### config.mk
export PLATFORM = ihp-sg13g2
export DESIGN_NAME = pill_dispense_seq
export DESIGN_NICKNAME = d
export VERILOG_FILES = /design/src/rtl/pill_dispense_seq.sv
export SDC_FILE = /design/constraint.sdc
export NUM_CORES = 1
export LEC_CHECK = 0
export BUFFER_PORTS_ARGS = -buffer_cell sg13g2_buf_4
export CAP_MARGIN = 20
export CORE_ASPECT_RATIO = 0.75
export CORE_MARGIN = 18
export CORE_UTILIZATION = 40
export CTS_CLUSTER_DIAMETER = 50
export DETAILED_ROUTE_END_ITERATION = 7
export PLACE_DENSITY = 0.61
export SLEW_MARGIN = 40
export SYNTH_ARGS = -nofsm -noshare
export SYNTH_HDL_FRONTEND = slang
export SYNTH_SLANG_ARGS = --single-unit
### constraint.sdc
create_clock -name clk -period 2.4 [get_ports clk]
set_input_delay 0.48 -clock clk [delete_from_list [all_inputs] [get_ports clk]]
set_output_delay 0.48 -clock clk [all_outputs]
set_load 0.01 [all_outputs]
### src/rtl/pill_dispense_seq.sv
// Pill dispense sequencer: accepts one slot command, ramps the servo position
// out to the slot angle at a limited slew rate, dwells, ramps back home and
// pulses done. An abort in the outbound/dwell phases forces an early return.
module pill_dispense_seq #(
  parameter int unsigned STEP_CYCLES = 200000,
  parameter int unsigned HOLD_CYCLES = 25000000,
  parameter logic [7:0]  HOME_POS    = 8'd0,
  parameter logic [7:0]  SLOT_PITCH  = 8'd32
) (
  input  logic       clk,
  input  logic       rst,
  input  logic       cmd_valid,
  input  logic [2:0] cmd_slot,
  output logic       cmd_ready,
  input  logic       abort,
  output logic [7:0] pos,
  output logic       busy,
  output logic       done,
  output logic       aborted
);

  typedef enum logic [1:0] {
    IDLE      = 2'd0,
    MOVE_OUT  = 2'd1,
    HOLD      = 2'd2,
    MOVE_BACK = 2'd3
  } state_t;

  localparam logic [19:0] STEP_LAST = 20'(STEP_CYCLES - 1);
  localparam logic [24:0] HOLD_LAST = 25'(HOLD_CYCLES - 1);

  state_t      state_q, state_d;
  logic [7:0]  pos_q, pos_d;
  logic [7:0]  target_q, target_d;
  logic [19:0] step_cnt_q, step_cnt_d;
  logic [24:0] hold_cnt_q, hold_cnt_d;
  logic        busy_q, busy_d;
  logic        done_q, done_d;
  logic        aborted_q, aborted_d;
  logic        abort_seen_q, abort_seen_d;

  logic [11:0] target_sum;
  logic [7:0]  target_sat;
  logic [7:0]  goal;
  logic [7:0]  pos_step;
  logic        return_req;

  // Slot angle from the command, computed wide and clamped to the servo range.
  always_comb begin
    target_sum = {4'd0, HOME_POS} + 12'(cmd_slot) * 12'(SLOT_PITCH);
    target_sat = (target_sum > 12'd255) ? 8'hFF : target_sum[7:0];
  end

  // Next position one LSB toward the current goal; saturates at the goal.
  always_comb begin
    goal = (state_q == MOVE_BACK) ? HOME_POS : target_q;
    if (pos_q < goal) begin
      pos_step = pos_q + 8'd1;
    end else if (pos_q > goal) begin
      pos_step = pos_q - 8'd1;
    end else begin
      pos_step = pos_q;
    end
  end

  assign cmd_ready = (state_q == IDLE) && !rst;

  // Next-state logic: sequencing, slew timing, dwell timing and abort handling.
  always_comb begin
    state_d      = state_q;
    pos_d        = pos_q;
    target_d     = target_q;
    step_cnt_d   = step_cnt_q;
    hold_cnt_d   = hold_cnt_q;
    done_d       = 1'b0;
    aborted_d    = aborted_q;
    abort_seen_d = abort_seen_q;
    return_req   = 1'b0;

    case (state_q)
      IDLE: begin
        if (cmd_valid && cmd_ready) begin
          target_d     = target_sat;
          step_cnt_d   = 20'd0;
          hold_cnt_d   = 25'd0;
          abort_seen_d = 1'b0;
          state_d      = (target_sat == pos_q) ? HOLD : MOVE_OUT;
        end
      end

      MOVE_OUT: begin
        // Abort wins over a step that would land on the same edge.
        if (abort) begin
          abort_seen_d = 1'b1;
          return_req   = 1'b1;
        end else begin
          step_cnt_d = step_cnt_q + 20'd1;
          if (step_cnt_q == STEP_LAST) begin
            step_cnt_d = 20'd0;
            pos_d      = pos_step;
            if (pos_step == target_q) begin
              state_d    = HOLD;
              hold_cnt_d = 25'd0;
            end
          end
        end
      end

      HOLD: begin
        if (abort) begin
          abort_seen_d = 1'b1;
          return_req   = 1'b1;
        end else begin
          hold_cnt_d = hold_cnt_q + 25'd1;
          if (hold_cnt_q == HOLD_LAST) begin
            return_req = 1'b1;
          end
        end
      end

      MOVE_BACK: begin
        step_cnt_d = step_cnt_q + 20'd1;
        if (step_cnt_q == STEP_LAST) begin
          step_cnt_d = 20'd0;
          pos_d      = pos_step;
          if (pos_step == HOME_POS) begin
            state_d   = IDLE;
            done_d    = 1'b1;
            aborted_d = abort_seen_q;
          end
        end
      end

      default: begin
        state_d = IDLE;
      end
    endcase

    // Return home: skip the ramp entirely when already sitting at home.
    if (return_req) begin
      if (pos_q == HOME_POS) begin
        state_d   = IDLE;
        done_d    = 1'b1;
        aborted_d = abort_seen_d;
      end else begin
        state_d    = MOVE_BACK;
        step_cnt_d = 20'd0;
      end
    end

    busy_d = (state_d != IDLE);
  end

  // State and output registers; reset snaps the servo straight home.
  always_ff @(posedge clk) begin
    if (rst) begin
      state_q      <= IDLE;
      pos_q        <= HOME_POS;
      target_q     <= HOME_POS;
      step_cnt_q   <= 20'd0;
      hold_cnt_q   <= 25'd0;
      busy_q       <= 1'b0;
      done_q       <= 1'b0;
      aborted_q    <= 1'b0;
      abort_seen_q <= 1'b0;
    end else begin
      state_q      <= state_d;
      pos_q        <= pos_d;
      target_q     <= target_d;
      step_cnt_q   <= step_cnt_d;
      hold_cnt_q   <= hold_cnt_d;
      busy_q       <= busy_d;
      done_q       <= done_d;
      aborted_q    <= aborted_d;
      abort_seen_q <= abort_seen_d;
    end
  end

  assign pos     = pos_q;
  assign busy    = busy_q;
  assign done    = done_q;
  assign aborted = aborted_q;

endmodule

==> results of run 1 <==
through the flow:
stage	cell area [um2]	util, %
finish	9183	48.59
global route	9183	48.59
CTS	9177	48.56
detailed placement	8417	44.54
global placement	8417	44.54
floorplan	8297	-
placed cells by master, fill, tap and decap left out, types with 8 or more instances in the layout:
master / n
a21o_1: 14
a21oi_1: 66
a221oi_1: 17
a22oi_1: 10
and2_1: 11
and3_1: 11
buf_1: 39
buf_16: 16
buf_4: 18
dfrbpq_1: 62
inv_1: 34
nand2_1: 42
nand2b_1: 15
nand3_1: 41
nand3b_1: 9
nand4_1: 19
nor2_1: 40
nor2b_1: 8
nor3_1: 31
nor4_1: 13
o21ai_1: 47
tiehi: 62
xnor2_1: 8
cells in the mapped netlist, types with 2 or more instances:
library cell  count
buf_1            31
nand2_1          42
nor4_1           13
nand2_2           2
nor2_1           40
nor3_1           31
dfrbpq_1         62
nor2b_1           8
buf_4             2
nand2b_1         15
inv_1            32
nand3_1          41
nand3b_1          9
or2_1             2
a21oi_1          67
nand4_1          19
or3_1             2
a21oi_2           2
or4_1             3
and3_1           11
xnor2_1           8
buf_8             4
buf_2             6
a221oi_1         17
xor2_1            3
o21ai_1          47
a22oi_1          10
and2_1           11
and4_1            6
a21o_1           14
worst paths after layout:
kind / end / slack (ns) / startpoint / depth (start not counted)
min: step_cnt_q[5]$_SDFF_PP0_ / 0.31 / step_cnt_q[5]$_SDFF_PP0_ / 2
min reg2reg: step_cnt_q[5]$_SDFF_PP0_ / 0.31 / step_cnt_q[5]$_SDFF_PP0_ / 2
max: hold_cnt_q[20]$_SDFFE_PP0P_ / 0.21 / target_q[5]$_SDFFE_PP0P_ / 12
max reg2reg: hold_cnt_q[20]$_SDFFE_PP0P_ / 0.21 / target_q[5]$_SDFFE_PP0P_ / 12
power breakdown:
part / internal [mW] / switching (mW)
registers: 1.48 / 0.0349
clock network: 0.998 / 0.393
logic: 0.199 / 0.411
tightest hold or removal path, cell delays in order, from the launching register on:
cell	delay (ns)
dfrbpq_1	0.18
nand2_1	0.04
a221oi_1	0.06
flip-flops by register name (all words and copies together) (netlist names):
register and cells:
hold_cnt_q 25, step_cnt_q 20, pos 8, target_q 3
state_q 2, abort_seen_q 1, aborted 1, busy 1
done 1
cell families after synthesis:
| group | share of synthesized area [%] |
|---|---|
| AO/OA/AOI/OAI | 20.32 |
| XOR/XNOR | 2.033 |
| buffers and inverters | 8.016 |
| flip-flops | 38.67 |
| multiplexers | 0.2310 |
| other | 0.09240 |
| AND/OR/NAND/NOR | 30.63 |
area by class of cell:
class / count / area (um2)
multi-input combinational: 428 / 4186
sequential: 62 / 3037
timing repair buffer: 58 / 567.9
tie: 62 / 450.0
clock inverter: 2 / 10.89
clock buffer: 17 / 749.3
inverter: 33 / 181.4
fill: 1143 / 9716
repair_timing:
item,in CTS,in global routing
gates resized for setup,0,1
hold buffers,0,0
setup endpoints to repair,0,13
setup buffers,0,0
per-layer routing:
metal   part of all wire (%)  track usage (%)  vias to the layer above
Metal1                     -                -                     2210
Metal2                    47            16.40                     1956
Metal3                    50            13.06                      109
Metal4                   3.0          0.07356                        2
Metal5                  0.15                0                        -
==> flow_metrics.tcl, run 1 <==
set metrics [dict create \
    synth_area_mm2 0.007855 \
    slowest_stage "dfrbpq_1" \
    core.rowCount 31 \
    routabilityCongestion 0.4715 \
    cts_root_buffer "buf_8" \
    die_y_um 157.4 \
    hpwl_um 12510 \
    place_ws_ns 0.2168 \
    io_pins 19 \
    fin_crit_ns 2.187 \
    dp_cells 643 \
    setup_ws_ns 0.2129 \
    ys_warn_count 1 \
    synth_top_area_share_pct 38.67 \
    drv_fanout 1 \
    die-area_mm2 0.03113 \
    die_width_um 197.8 \
    portBuffers 18 \
    critPathLaunchType "flip-flop" \
    ys_dominant_reg_cell "dfrbpq_1" \
    wl_per_cell_um 24.46 \
    crit_path_end_kind "flip-flop" \
    crit_arrival_ns 2.36 \
    fin_cells 662 \
    grt_pass1_vias 4284 \
    clock.fmax_mhz 457.2 \
    period_share_pct 91.13 \
    drt-initial-drc-count 259 \
    grt_max_degree 17 \
    grt_overflow_total 0 \
    final_max_slew_viol_count 0 \
    status "complete, but fails checks" \
    violations "max-fanout violations" \
    relSlewSlack_pct 76.17 \
    p_per_area_mw_per_mm2 382.4 \
    num_vias 4277 \
    crit_fanout 8 \
    h-tree-depth 4 \
    rsz0062_at_grt "false" \
    path_cells "nand2b_1 -> a22oi_1 -> a22oi_1 -> buf_1 -> o21ai_1 -> xnor2_1 -> and4_2 -> nand4_1 -> buf_8 -> buf_1 -> a21oi_1 -> o21ai_1" \
    clk_path_buf_depth 2 \
    p_leak_nw 648.4 \
    start_util_pct 41.56 \
    power_mw 3.511 \
    timing.hold.ws_ns 0.3132 \
    drt-pass1-iter-count 4 \
    drc_errors 0 \
    ir_drop_uv 14660 \
    metal4_length_um 481 \
    diodes 0 \
    metal3_length_um 8106 \
    tritoncts "done" \
    drt_wl_total_um 16190 \
    numCtsBuffers 17 \
    worst_pin_slew_ns 0.5975 \
    finalHoldViolations 0 \
    cts.sinks 62 \
    synth_area_per_cell_um2 13.83 \
    worstSkewPairLatency_ns 0.29 \
    metal2_length_um 7580 \
    yosys_register_bits 62 \
    cpLargestDelayFamily "compound AO/OA/AOI/OAI gates" \
    cp_num_buf_inv 3 \
    ant_nets 0 \
    viasPerCell 6.461 \
    grt_pass1_wl_um 26580 \
    ys_seq_area_share_pct 38.67 \
    synth.distinct_cells 38 \
    hp-class "flip-flop to flip-flop" \
    syn_to_final_growth_pct 16.91 \
    finClkSkew_ns 0.007679 \
    antenna_found_initial 0 \
    tns_ns 0 \
    worstSetupPathType "flip-flop to flip-flop" \
    required_ns 2.57 \
    cpPeakStageDelay_ns 0.22 \
    synth_area_leaders "dfrbpq_1 (39%), a21oi_1 (7.7%), o21ai_1 (5.4%), nand3_1 (4.7%), nand2_1 (3.9%)" \
    yosys.area.top_type "dfrbpq_1" \
    track_usage_pct 7.291 \
    coreArea_mm2 0.01890 \
    setup_viol_count_final 0 \
    tap-cell-count 0 \
    drive_gt1_share_pct 6.949 \
    cap_viol_max_count 0 \
    synthCells 568 \
    final_nets 669 \
    clkTransAtPathRegs_ns 0.03 \
]
Power figures use the tool's default switching activity.
==> inputs of run 2 (changes only) <==
Settings changed: CTS_BUF_LIST set to sg13g2_buf_2 sg13g2_buf_4 sg13g2_buf_8, TNS_END_PERCENT set to 10.
==> run 2 against run 1 <==
The run still ends with max-fanout violations unresolved. Critical path depth unchanged. Critical endpoint is now hold_cnt_q[13]$_SDFFE_PP0P_. Largest cell class unchanged. Count of clock-buffer cells in the layout unchanged. Global-route usage barely moved. Design area decreased by 3.8%. Combinational power barely moved. Sequential share of layout area rose by 1.3 points. Sequential power barely moved. Cell count unchanged. Register-to-register slack about the same. Largest power group unchanged.
==> flow_metrics.tcl, run 2 (same netlist as run 1, synthesis figures left out) <==
set metrics [dict create \
    status "complete, but fails checks" \
    violations "max-fanout violations" \
    drive_gt1_share_pct 6.949 \
    die-area_mm2 0.03113 \
    p_per_area_mw_per_mm2 334.0 \
    final_nets 669 \
    min_from "step_cnt_q[5]$_SDFF_PP0_" \
    viasPerCell 6.473 \
    diodes 0 \
    finClkSkew_ns 0.005438 \
    wl_per_cell_um 24.46 \
    grt_overflow_total 0 \
    cts_root_buffer "buf_8" \
    required_ns 2.48 \
    syn_to_final_growth_pct 12.47 \
    numCtsBuffers 17 \
    die_y_um 157.4 \
    cpLargestDelayFamily "compound AO/OA/AOI/OAI gates" \
    hpwl_um 12510 \
    drt_wl_total_um 16190 \
    finalHoldViolations 0 \
    grt_max_degree 17 \
    cp_num_buf_inv 3 \
    tritoncts "done" \
    track_usage_pct 7.285 \
    worstSetupPathType "flip-flop to flip-flop" \
    core.rowCount 31 \
    hold_end "step_cnt_q[5]$_SDFF_PP0_" \
    setup_viol_count_final 0 \
    regToRegEndpoint "hold_cnt_q[13]$_SDFFE_PP0P_" \
    layout_common_cells "a21oi_1 (66), dfrbpq_1 (62), tiehi (62), o21ai_1 (47), nand2_1 (42)" \
    cts_resized 0 \
    regMostFlops "hold_cnt_q" \
    worst_pin_slew_ns 0.5931 \
    coreArea_mm2 0.01890 \
    hold_buffers 0 \
    routabilityCongestion 0.4715 \
    crit_arrival_ns 2.28 \
    antenna_found_initial 0 \
    portBuffers 18 \
    rr_startpoint "target_q[5]$_SDFFE_PP0P_" \
    clkTransAtPathRegs_ns 0.03 \
    worstSkewPairLatency_ns 0.23 \
    fin_crit_ns 2.191 \
    h-tree-depth 4 \
    tap-cell-count 0 \
    cpPeakStageDelay_ns 0.23 \
    final_max_slew_viol_count 0 \
    drc_errors 0 \
    tns_ns 0 \
    largest_register_ffs 25 \
    ir_drop_uv 10010 \
    clock.fmax_mhz 456.3 \
    slowest_stage "o21ai_1" \
    multi_input_area_mm2 0.004186 \
    crit_fanout 8 \
    start_util_pct 41.56 \
    io_pins 19 \
    fill_cells 1173 \
    crit_path_end_kind "flip-flop" \
    hp-class "flip-flop to flip-flop" \
    grt_pass1_wl_um 26510 \
    seq_area_mm2 0.003037 \
    ant_nets 0 \
    critPathLaunchType "flip-flop" \
    grt_pass1_vias 4276 \
    r2r_cells 12 \
    cap_viol_max_count 0 \
    power_mw 2.951 \
    reg2reg_slack_ns 0.21 \
    relSlewSlack_pct 76.34 \
    period_share_pct 91.31 \
    final_common_cell "a21oi_1" \
    min_path_cells 2 \
    p_leak_nw 658.2 \
    cts.sinks 62 \
    clk_path_buf_depth 2 \
    drt-initial-drc-count 188 \
    cts_setup_buffers 0 \
    cp.depth 12 \
    rsz0062_at_grt "false" \
    die_width_um 197.8 \
    path_cells "nand2b_1 -> a22oi_1 -> a22oi_1 -> buf_1 -> o21ai_1 -> xnor2_1 -> and4_2 -> nand4_1 -> buf_8 -> buf_1 -> nand2_2 -> a221oi_1" \
    drv_fanout 1 \
    drt-pass1-iter-count 4 \
    num_vias 4285 \
]
run 2: changes by cell type in the layout (fill, tap and decap cells not counted):
cell | before | now
buf_8 | 2 | 18
buf_16 | 16 | 0
run 2: worst register-to-register path, delay by kind of cell (launching register included):
kind / cells / stage delay, ns
compound gates: 4 / 0.64
simple gates: 4 / 0.62
buf+inv: 3 / 0.44
flops: 1 / 0.22
xor+xnor: 1 / 0.14
run 2: per-layer routing:
metal   routed length [um]  up-vias  track usage [%]
Metal4                 543        2          0.07356
Metal1                   -     2212                -
Metal3                8145      119            13.10
Metal2                7500     1952            16.33
Metal5                   1        -                0
run 2: metrics by stage:
step           hold WS [ns]  cell area [um2]  std cells  util [%]  setup slack (ns)
3_5_place_dp         0.3074             8417        643     44.54            0.2168
5_1_grt              0.3304             8834        662     46.75           0.04388
6_report             0.3132             8834        662     46.75            0.2085
4_1_cts              0.3165             8829        662     46.72            0.1987
2_1_floorplan        0.2852             8297        629         -            0.5067
3_3_place_gp         0.2990             8417        643     44.54            0.2481
run 2: how the worst max path moves through the flow:
stage	startpoint	slack (ns)	end
after global routing	target_q[5]$_SDFFE_PP0P_	0.04	hold_cnt_q[13]$_SDFFE_PP0P_
after floorplan	state_q[0]$_SDFF_PP0_	0.51	hold_cnt_q[13]$_SDFFE_PP0P_
after global placement	state_q[0]$_SDFF_PP0_	0.25	hold_cnt_q[20]$_SDFFE_PP0P_
final	target_q[5]$_SDFFE_PP0P_	0.21	hold_cnt_q[13]$_SDFFE_PP0P_
after CTS	state_q[0]$_SDFF_PP0_	0.20	hold_cnt_q[19]$_SDFFE_PP0P_
after detailed placement	state_q[0]$_SDFF_PP0_	0.22	hold_cnt_q[13]$_SDFFE_PP0P_
run 2: cell type report:
| type | count | area share (%) |
|---|---|---|
| sequential | 62 | 34.38 |
| clock buffer | 17 | 4.539 |
| multi-input combinational | 428 | 47.38 |
| tie | 62 | 5.093 |
| timing repair buffer | 58 | 6.428 |
| clock inverter | 2 | 0.1232 |
| inverter | 33 | 2.054 |
run 2: power breakdown:
part,internal [mW],switching [mW],total (mW)
clock,0.516,0.311,0.828
combinational,0.199,0.413,0.612
sequential,1.48,0.0353,1.51
total,2.19,0.759,2.95
==> inputs of run 3 (changes only) <==
Settings changed: CTS_BUF_LIST sg13g2_buf_2 sg13g2_buf_4 sg13g2_buf_8 to sg13g2_buf_16.
==> run 3 against run 2 <==
The run still ends with max-fanout violations unresolved. Register-to-register slack is essentially flat. Die area is the same. Utilization grew 2.0 points. Global-route usage is essentially flat. Critical path depth is the same. Non-clock buffer count is the same. Combinational power is essentially flat. Clock skew grew 0.0030 ns. First-iteration DRC count grew 23%. Sequential power is essentially flat. Worst setup slack gained 0.0078 ns. Largest power group unchanged.
==> flow_metrics.tcl, run 3 (same netlist as run 1, synthesis figures left out) <==
set metrics [dict create \
    die_width_um 197.8 \
    die-area_mm2 0.03113 \
    p_leak_nw 647.9 \
    relSlewSlack_pct 76.17 \
    io_pins 19 \
    worst_pin_slew_ns 0.5974 \
    critPathLaunchType "flip-flop" \
    swShare_pct 23.72 \
    setup_ws_ns 0.2163 \
    r2r_cells 12 \
    clock.fmax_mhz 457.9 \
    portBuffers 18 \
    num_vias 4284 \
    cts_setup_buffers 0 \
    crit_fanout 8 \
    grt_pass1_vias 4284 \
    drt_wl_total_um 16250 \
    drt-pass1-iter-count 5 \
    die_y_um 157.4 \
    tns_ns 0 \
    cts.sinks 62 \
    cap_viol_max_count 0 \
    rsz0062_at_grt "false" \
    drt-initial-drc-count 231 \
    clkTransAtPathRegs_ns 0.02 \
    fill_cells 1140 \
    worstSetupPathType "flip-flop to flip-flop" \
    start_util_pct 41.56 \
    fin_crit_ns 2.184 \
    final_common_cell "a21oi_1" \
    ir_drop_uv 8292 \
    required_ns 2.49 \
    drive_gt1_share_pct 6.949 \
    seqPwrFrac_pct 42.8 \
    min_path_cells 2 \
    final_max_slew_viol_count 0 \
    combPwrFrac_pct 17.3 \
    multi_input_area_mm2 0.004186 \
    tap-cell-count 0 \
    crit_path_end_kind "flip-flop" \
    syn_to_final_growth_pct 17.19 \
    finalHoldViolations 0 \
    viasPerCell 6.471 \
    power_mw 3.538 \
    drv_fanout 1 \
    antenna_found_initial 0 \
    metal3_length_um 8155 \
    track_usage_pct 7.314 \
    drc_errors 0 \
    numCtsBuffers 17 \
    internal-power_mw 2.698 \
    largest_register_ffs 25 \
    grt_pass1_wl_um 26630 \
    wl_per_cell_um 24.55 \
    cts_resized 0 \
    violations "max-fanout violations" \
    hp-class "flip-flop to flip-flop" \
    place_ws_ns 0.2168 \
    core.rowCount 31 \
    final_nets 669 \
    period_share_pct 90.99 \
    p_switching_mw 0.8393 \
    layout_common_cells "a21oi_1 (66), dfrbpq_1 (62), tiehi (62), o21ai_1 (47), nand2_1 (42)" \
    metal4_length_um 608 \
    crit_arrival_ns 2.28 \
    diodes 0 \
    finClkSkew_ns 0.008394 \
    seq_area_mm2 0.003037 \
    clk_path_buf_depth 2 \
    status "complete, but fails checks" \
    hpwl_um 12510 \
    setup_viol_count_final 0 \
    ant_nets 0 \
    h-tree-depth 4 \
    regMostFlops "hold_cnt_q" \
    coreArea_mm2 0.01890 \
    routabilityCongestion 0.4715 \
    cts_root_buffer "buf_16" \
    hold_buffers 0 \
    p_clk_share_pct 40.0 \
    grt_overflow_total 0 \
    metal2_length_um 7485 \
    p_per_area_mw_per_mm2 384.4 \
    tritoncts "done" \
    grt_max_degree 17 \
    worstSkewPairLatency_ns 0.21 \
]
==> run 3: per-stage QoR <==
stage                     utilization [%]  hold WS [ns]  instance area (um2)  std cells
after floorplan                         -        0.2852                 8297        629
after detailed placement            44.54        0.3074                 8417        643
after global routing                48.70        0.3290                 9204        662
after global placement              44.54        0.2990                 8417        643
after CTS                           48.68        0.3153                 9199        662
final                               48.70        0.3117                 9204        662
==> run 3: worst paths after layout <==
path	start	to	slack [ns]
min reg2reg	step_cnt_q[5]$_SDFF_PP0_	step_cnt_q[5]$_SDFF_PP0_	0.31
max	target_q[5]$_SDFFE_PP0P_	hold_cnt_q[20]$_SDFFE_PP0P_	0.22
min	step_cnt_q[5]$_SDFF_PP0_	step_cnt_q[5]$_SDFF_PP0_	0.31
max reg2reg	target_q[5]$_SDFFE_PP0P_	hold_cnt_q[20]$_SDFFE_PP0P_	0.22
==> run 3: layout make-up <==
type / instances / area share [%]
Clock buffer: 17 / 8.378
Clock inverter: 2 / 0.1183
Tie cell: 62 / 4.889
Inverter: 33 / 1.971
Sequential cell: 62 / 33.00
Multi-Input combinational cell: 428 / 45.48
Timing Repair Buffer: 58 / 6.170
==> run 3: metal layers <==
metal   up-vias  global-route usage, %  share of wire [%]
Metal5        -                      0                  0
Metal1     2210                      -                  -
Metal3      125                  13.10                 50
Metal2     1949                  16.46                 46
Metal4        0                0.07356                3.7
==> run 3: power by group through the flow <==
stage          logic (mW)  registers (mW)  clock network (mW)
2_1_floorplan       0.480            1.51                   0
3_3_place_gp        0.593            1.52                   0
3_5_place_dp        0.600            1.52                   0
4_1_cts             0.604            1.51                1.43
5_1_grt             0.679            1.52                1.48
6_report            0.611            1.51                1.41
==> run 3: worst max-delay path, stage by stage (launching register included) <==
cell and delay, ns:
dfrbpq_1 0.22, nand2b_1 0.14, a22oi_1 0.22, a22oi_1 0.14
buf_1 0.16, o21ai_1 0.23, xnor2_1 0.14, and4_2 0.22
nand4_1 0.16, buf_8 0.13, buf_1 0.14, a21oi_1 0.10
o21ai_1 0.07
